==> src/rtl/rf_wb_arbiter.sv <==
// rtl/rf_wb_arbiter.sv - register-file write-port arbiter: W-stage writeback plus a
// squashable FIFO of long-latency results, with pending-write lookup for decode.
module rf_wb_arbiter #(
    parameter int DEPTH        = 4,
    parameter int STARVE_LIMIT = 8
) (
    input  logic                     clk,
    input  logic                     reset,
    input  logic                     w_valid,
    output logic                     w_ready,
    input  logic [4:0]               w_addr,
    input  logic [31:0]              w_data,
    input  logic [31:0]              w_pc,
    input  logic [31:0]              w_instr,
    input  logic                     s_valid,
    output logic                     s_ready,
    input  logic [4:0]               s_addr,
    input  logic [31:0]              s_data,
    input  logic [31:0]              s_pc,
    input  logic [31:0]              s_instr,
    output logic                     rf_wr,
    output logic [4:0]               rf_a3,
    output logic [31:0]              rf_wd,
    output logic [31:0]              rf_pc,
    output logic [31:0]              rf_instr,
    input  logic [4:0]               q_a1,
    input  logic [4:0]               q_a2,
    output logic                     q_hit1,
    output logic                     q_hit2,
    output logic [$clog2(DEPTH):0]   count
);
    localparam int AW = $clog2(DEPTH);
    localparam int CW = AW + 1;
    localparam int GW = $clog2(STARVE_LIMIT + 1);
    localparam logic [CW-1:0] DEPTH_C = CW'(DEPTH);
    localparam logic [GW-1:0] LIMIT_C = GW'(STARVE_LIMIT);

    logic [4:0]    q_addr  [DEPTH];
    logic [31:0]   q_data  [DEPTH];
    logic [31:0]   q_pc    [DEPTH];
    logic [31:0]   q_instr [DEPTH];
    logic [DEPTH-1:0] q_vld;

    logic [AW-1:0] wr_ptr;
    logic [AW-1:0] rd_ptr;
    logic [GW-1:0] age;

    logic w_xfer;
    logic w_wr;
    logic s_push;
    logic pop;

    assign w_ready = (age < LIMIT_C);
    assign s_ready = (count < DEPTH_C);
    assign w_xfer  = w_valid & w_ready;
    assign w_wr    = w_xfer & (w_addr != 5'd0);
    // A secondary result racing a primary write to the same register is older, so it is dropped.
    assign s_push  = s_valid & s_ready & (s_addr != 5'd0) & ~(w_wr & (s_addr == w_addr));
    assign pop     = ~w_wr & (count != '0);

    // Valid bits are cleared on pop, so a set bit always marks a live queued entry.
    always_comb begin
        q_hit1 = 1'b0;
        q_hit2 = 1'b0;
        for (int i = 0; i < DEPTH; i++) begin
            if (q_vld[i] && q_addr[i] == q_a1 && q_a1 != 5'd0) q_hit1 = 1'b1;
            if (q_vld[i] && q_addr[i] == q_a2 && q_a2 != 5'd0) q_hit2 = 1'b1;
        end
    end

    always_ff @(posedge clk) begin
        if (s_push) begin
            q_addr[wr_ptr]  <= s_addr;
            q_data[wr_ptr]  <= s_data;
            q_pc[wr_ptr]    <= s_pc;
            q_instr[wr_ptr] <= s_instr;
        end
    end

    always_ff @(posedge clk or posedge reset) begin
        if (reset) begin
            q_vld  <= '0;
            wr_ptr <= '0;
            rd_ptr <= '0;
            count  <= '0;
            age    <= '0;
        end else begin
            for (int i = 0; i < DEPTH; i++) begin
                if (w_wr && q_addr[i] == w_addr) q_vld[i] <= 1'b0;
            end
            if (pop) begin
                q_vld[rd_ptr] <= 1'b0;
                rd_ptr        <= rd_ptr + AW'(1);
            end
            if (s_push) begin
                q_vld[wr_ptr] <= 1'b1;
                wr_ptr        <= wr_ptr + AW'(1);
            end
            case ({s_push, pop})
                2'b10:   count <= count + CW'(1);
                2'b01:   count <= count - CW'(1);
                default: count <= count;
            endcase
            if (count == '0 || pop) age <= '0;
            else if (age < LIMIT_C) age <= age + GW'(1);
        end
    end

    always_ff @(posedge clk or posedge reset) begin
        if (reset) begin
            rf_wr    <= 1'b0;
            rf_a3    <= '0;
            rf_wd    <= '0;
            rf_pc    <= '0;
            rf_instr <= '0;
        end else if (w_wr) begin
            rf_wr    <= 1'b1;
            rf_a3    <= w_addr;
            rf_wd    <= w_data;
            rf_pc    <= w_pc;
            rf_instr <= w_instr;
        end else if (pop && q_vld[rd_ptr]) begin
            rf_wr    <= 1'b1;
            rf_a3    <= q_addr[rd_ptr];
            rf_wd    <= q_data[rd_ptr];
            rf_pc    <= q_pc[rd_ptr];
            rf_instr <= q_instr[rd_ptr];
        end else begin
            rf_wr    <= 1'b0;
        end
    end
endmodule
==> config.mk <==
export PLATFORM = ihp-sg13g2
export DESIGN_NAME = rf_wb_arbiter
export DESIGN_NICKNAME = d
export VERILOG_FILES = /design/src/rtl/rf_wb_arbiter.sv
export SDC_FILE = /design/constraint.sdc
export NUM_CORES = 1
export LEC_CHECK = 0
export ABC_AREA = 1
export BUFFER_PORTS_ARGS = -buffer_cell sg13g2_buf_2
export CORE_MARGIN = 25
export CORE_UTILIZATION = 63
export CTS_CLUSTER_DIAMETER = 100
export DETAILED_ROUTE_END_ITERATION = 8
export PLACE_DENSITY = 0.86
export SETUP_SLACK_MARGIN = 0.2
export SYNTH_ARGS = -nofsm -noshare
export SYNTH_HDL_FRONTEND = slang
export SYNTH_SLANG_ARGS = --single-unit
==> constraint.sdc <==
create_clock -name clk -period 5.4 [get_ports clk]
set_input_delay 0.27 -clock clk [delete_from_list [all_inputs] [get_ports clk]]
set_output_delay 0.27 -clock clk [all_outputs]
set_load 0.05 [all_outputs]
==> flow_summary.json, run 1 <==
{
  "gp_congestion": 0.5429,
  "htree_num_levels": 4,
  "crit_type": "reg -> reg",
  "path_max_fanout": 8,
  "setup_viol": 0,
  "antenna_found_initial": 0,
  "ys_ff_latch": 521,
  "diodes": 0,
  "synth_area_um2": 48100,
  "die_w_um": 326.3,
  "dieArea_um2": 106500,
  "grt_overflow": 0,
  "end_kind": "register",
  "max_cap_viol_count": 0,
  "synth_area_leaders": "dfrbpq_1, nand2_1, nand3_1",
  "yosys_warnings": 1,
  "pre_cts_slack_ns": 2.922,
  "ant_nets": 0,
  "required_ns": 5.68,
  "viasPerCell": 6.260,
  "layout_commonest_cell": "nand2_1",
  "rsz0062_at_grt": "no",
  "tritoncts": "built",
  "postSynthCellCount": 2945,
  "dpl.hpwl_mm": 85.50,
  "peakVddDrop_mv": 5.758,
  "die_h_um": 326.3,
  "min_period_over_period": 0.4678,
  "crit_family": "buffers and inverters",
  "skew_ns": 0.009250,
  "postLayoutCellArea_um2": 56980,
  "maxSlewViolCount": 0,
  "taps": 0,
  "worst_slack_ns": 2.874,
  "num_rows": 72,
  "firstDrtPassIters": 5,
  "leakagePower_nw": 1538,
  "violations": "fanout limit",
  "max_freq_mhz": 395.9,
  "wl_mm": 113.1,
  "ios": 325,
  "clockBufferDepth": 3,
  "clk_pin_slew_worst_paths_ns": 0.02,
  "syn_area_per_cell_um2": 16.33,
  "synth_top_area_frac": 0.5307,
  "p_total_mw": 16.92,
  "wl_per_cell_um": 29.55,
  "fin_crit_ns": 2.526,
  "worst_ep_arrival_time_ns": 2.81,
  "tightest_slew_ns": 0.3834,
  "final_cell_mix": "nand2_1, dfrbpq_1, nand3_1, tiehi, buf_1",
  "core_um2": 74990,
  "nNetsFinal": 4031,
  "finalHoldViolations": 0,
  "cp_slowest_cell": "nor2_1",
  "worst_path_largest_cell_delay_ns": 0.30,
  "grt_usage": 0.1343,
  "crit_chain": "inv_1 -> nor2_1 -> a22oi_1 -> a21o_1 -> nand2_1 -> buf_1 -> buf_1 -> buf_1 -> buf_1 -> buf_1 -> o21ai_1 -> nand2_1",
  "synth_largest_area_cell": "dfrbpq_1",
  "min_path_type": "in -> reg",
  "status": "finished, violations left",
  "drive_above_1_share": 0.1557,
  "grt_pass1_wl_mm": 170.2,
  "initial_utilization": 0.6415,
  "maxSlewHeadroom": 0.8471,
  "grt_pass1_vias": 23290,
  "postPlaceCellArea_um2": 52520,
  "cts_buffers": 83,
  "cp_num_buf_inv": 6,
  "drt-initial-drc-count": 1645,
  "clock_sinks": 521,
  "cts_root_buf": "buf_8",
  "port_buffers": 324,
  "clk_latency_ns": 0.42,
  "vias": 23970,
  "whs_ns": 0.05162,
  "fillers": 3095,
  "cts_resized": 0,
  "drc": 0,
  "crit_top_cell": "buf_1",
  "syn_to_final_growth_pct": 18.46,
  "critPathLaunchType": "register",
  "synth_cell_types": 27,
  "grt_max_degree": 17,
  "finalSetupTns_ns": 0,
  "drv_fanout": 1,
  "ys_seq_area_frac": 0.5307,
  "p_per_area_nw_per_um2": 297.0
}
[state kept, by name (all words and copies together) (netlist names), 5 cells and up]
name	flops
q_addr	20
rf_instr	32
q_instr	128
rf_pc	32
q_data	128
rf_wd	32
q_pc	128
rf_a3	5
[per-stage QoR]
stage                     utilization  instances
final                          0.7599       3829
after global routing           0.7599       3829
after CTS                      0.7599       3829
after floorplan                     -       3348
after global placement         0.7004       3728
after detailed placement       0.7004       3728
[power breakdown]
part           internal (mW)  switching, mW
clock network           2.62           1.23
logic                   1.48           3.13
registers               7.70          0.762
[cell families after synthesis]
| kind of cell | Yosys count | share of synthesized area |
|---|---|---|
| buf+inv | 410 | 0.09556 |
| other cells | 1 | 0.0001509 |
| flops | 521 | 0.5307 |
| xor+xnor | 53 | 0.01600 |
| simple gates | 1432 | 0.2502 |
| compound gates | 528 | 0.1074 |
[worst reg2reg max path: stages, from the launching register on]
cell and delay, ns:
dfrbpq_1 0.22, inv_1 0.05, nor2_1 0.30, a22oi_1 0.13, a21o_1 0.27, nand2_1 0.16
buf_1 0.21, buf_1 0.23, buf_1 0.20, buf_1 0.21, buf_1 0.23, o21ai_1 0.11
nand2_1 0.07
[cell usage after synthesis, drive strengths merged]
master  instances
nand2         849
dfrbpq        521
nand3         415
buf           276
o21ai         210
a22oi         208
inv           134
a21oi         108
nor2b         106
nor2           31
xor2           28
xnor2          25
nor3           17
nand4           8
nand2b          4
a21o            2
nor4            2
tiehi           1
[final cells by class]
type                    instances  area, um^2  share of cell area
tie cells                     404        2932             0.05146
repair buffers                658        5382             0.09444
multi-input cells            2013       17980              0.3155
inverters                     134       738.5             0.01296
clock inverters                 1       5.443          0.00009553
clock buffers                  98        4424             0.07763
flip-flops and latches        521       25520              0.4479
[final timing paths]
| check | start | to | slack, ns | depth (start not counted) |
|---|---|---|---|---|
| max | rd_ptr[1] | rf_wd[12] | 2.87 | 12 |
| min | s_instr[9] | q_instr[3][9] | 0.05 | 3 |
| max reg2reg | rd_ptr[1] | rf_wd[12] | 2.87 | 12 |
| min reg2reg | age[0] | age[0] | 0.27 | 1 |
| max in group asynchronous | reset | rf_wd[12] | 3.74 | 7 |
| min in group asynchronous | reset | rf_instr[25] | 0.28 | 2 |
[repair_timing]
| item | in CTS | in global routing |
|---|---|---|
| hold buffers | 2 | 0 |
| setup buffers | 0 | 0 |
| endpoints found under the hold margin | 2 | 0 |
[routing by layer]
layer / vias up / part of all wire / routed length (um) / global-route usage
Metal1: 11580 / - / - / -
Metal2: 11140 / 0.52 / 58940 / 0.3537
Metal3: 1235 / 0.40 / 45730 / 0.1941
Metal4: 14 / 0.074 / 8386 / 0.006293
Metal5: - / 0.00072 / 81 / 0
No activity file was read; power rests on OpenSTA's default activity.
==> run 2: changes to the inputs <==
Settings changed: CORE_UTILIZATION 63 to 53, PLACE_DENSITY 0.86 to 0.76.
Clock period 5.4 ns to 2.2 ns, I/O delays scaled along.
==> flow_summary.json, run 2 (same netlist as run 1, synthesis figures left out) <==
{
  "min_period_over_period": 0.8226,
  "clockBufferDepth": 3,
  "clk_latency_ns": 0.35,
  "p_total_mw": 41.67,
  "fillers": 4330,
  "skew_ns": 0.01788,
  "route.metal4.wl_mm": 3.322,
  "ant_nets": 0,
  "diodes": 0,
  "grt_max_degree": 17,
  "layout_commonest_cell": "nand2_1",
  "htree_num_levels": 4,
  "route.metal3.wl_mm": 53.29,
  "worst_ep_arrival_time_ns": 2.03,
  "port_buffers": 324,
  "min_path_type": "in -> reg",
  "top_layer_used": "Metal5",
  "dieArea_um2": 123400,
  "clock_sinks": 521,
  "core_um2": 89730,
  "reg_top3": "q_data (128), q_instr (128), q_pc (128)",
  "worstSetupStartpoint": "rd_ptr[0]",
  "endpoint": "rf_instr[20]",
  "cts_setup_buffers": 0,
  "final_cell_mix": "nand2_1, dfrbpq_1, nand3_1, tiehi, buf_2",
  "max_cap_viol_count": 0,
  "postLayoutCellArea_um2": 59470,
  "grt_usage": 0.1183,
  "p_per_area_nw_per_um2": 700.8,
  "finalSetupTns_ns": 0,
  "gp_congestion": 0.5654,
  "metal2Wirelength_mm": 57.02,
  "dpl.hpwl_mm": 86.68,
  "die_h_um": 351.3,
  "worst_r2r_endpoint": "rf_instr[20]",
  "fin_crit_ns": 1.810,
  "min_from": "s_addr[4]",
  "max_freq_mhz": 552.6,
  "num_rows": 79,
  "maxSlewHeadroom": 0.8310,
  "r2r_cells": 10,
  "postPlaceCellArea_um2": 53060,
  "ios": 325,
  "grt_pass1_vias": 23720,
  "wl_mm": 113.6,
  "path_max_fanout": 8,
  "crit_type": "reg -> reg",
  "status": "finished, violations left",
  "wl_per_cell_um": 28.47,
  "cts_root_buf": "buf_16",
  "worst_slack_ns": 0.3902,
  "clk_pin_slew_worst_paths_ns": 0.02,
  "nNetsFinal": 4194,
  "leakagePower_nw": 2309,
  "end_kind": "register",
  "min_path_cells": 3,
  "drt-initial-drc-count": 1227,
  "critPathLaunchType": "register",
  "reg2reg_from": "rd_ptr[0]",
  "pre_cts_slack_ns": 0.2439,
  "die_w_um": 351.3,
  "setup_viol": 0,
  "timing.reg2reg.setup_slack_ns": 0.39,
  "drive_above_1_share": 0.1643,
  "drc": 0,
  "maxSlewViolCount": 0,
  "initial_utilization": 0.5361,
  "antenna_found_initial": 0,
  "finalHoldViolations": 0,
  "required_ns": 2.42,
  "drv_fanout": 1,
  "vias": 22940,
  "cts_buffers": 83,
  "tightest_slew_ns": 0.4237,
  "grt_overflow": 0,
  "firstDrtPassIters": 5,
  "violations": "fanout limit",
  "viasPerCell": 5.745,
  "tritoncts": "built",
  "syn_to_final_growth_pct": 23.62,
  "taps": 0,
  "grt_pass1_wl_mm": 170.5,
  "peakVddDrop_mv": 12.49,
  "rsz0062_at_grt": "no"
}
==> run 2: worst min path at each step <==
stage and to:
2_1_floorplan q_data[3][0], 3_3_place_gp age[0], 3_5_place_dp age[0], 4_1_cts rf_wd[29]
5_1_grt rf_pc[8], 6_report q_addr[0][4]
==> run 2: area by class of cell <==
| cell class | count | area (um^2) | area share |
|---|---|---|---|
| multi-input combinational | 2013 | 17980 | 0.3024 |
| clock buffer | 98 | 4424 | 0.07439 |
| timing repair buffer | 821 | 7855 | 0.1321 |
| clock inverter | 1 | 10.89 | 0.0001831 |
| sequential | 521 | 25520 | 0.4292 |
| inverter | 134 | 740.3 | 0.01245 |
| tie | 404 | 2932 | 0.04931 |
==> run 2: repair_timing <==
action	in CTS	in global routing
hold buffers	114	6
resized for setup	0	3
endpoints found under the hold margin	405	6
setup endpoints to repair	0	66
==> run 2: power by group <==
part           internal (mW)  total, mW  switching (mW)
Sequential              18.9       20.7            1.82
Clock                   6.43       9.46            3.03
Combinational           3.91       11.5            7.58
==> run 2: worst max-delay path, cell delays in order, from the launching register on <==
cell	delay (ns)
dfrbpq_1	0.22
inv_1	0.06
nor2_1	0.14
buf_1	0.21
buf_1	0.21
buf_1	0.22
buf_1	0.25
a22oi_1	0.13
a21oi_1	0.13
o21ai_1	0.08
nand2_1	0.04
==> run 2: routing by layer <==
layer   global-route usage  vias up
Metal4            0.002203        2
Metal3              0.2026      568
Metal1                   -    11910
Metal2              0.2751    10450
Metal5                   0        -
==> run 2: metrics by stage <==
stage | hold WS, ns | cells | utilization
finish | 0.04236 | 3992 | 0.6627
global route | 0.003675 | 3992 | 0.6627
CTS | 0.001100 | 3986 | 0.6615
detailed placement | 0.2675 | 3773 | 0.5914
floorplan | 0.2094 | 3348 | -
global placement | 0.2634 | 3773 | 0.5914
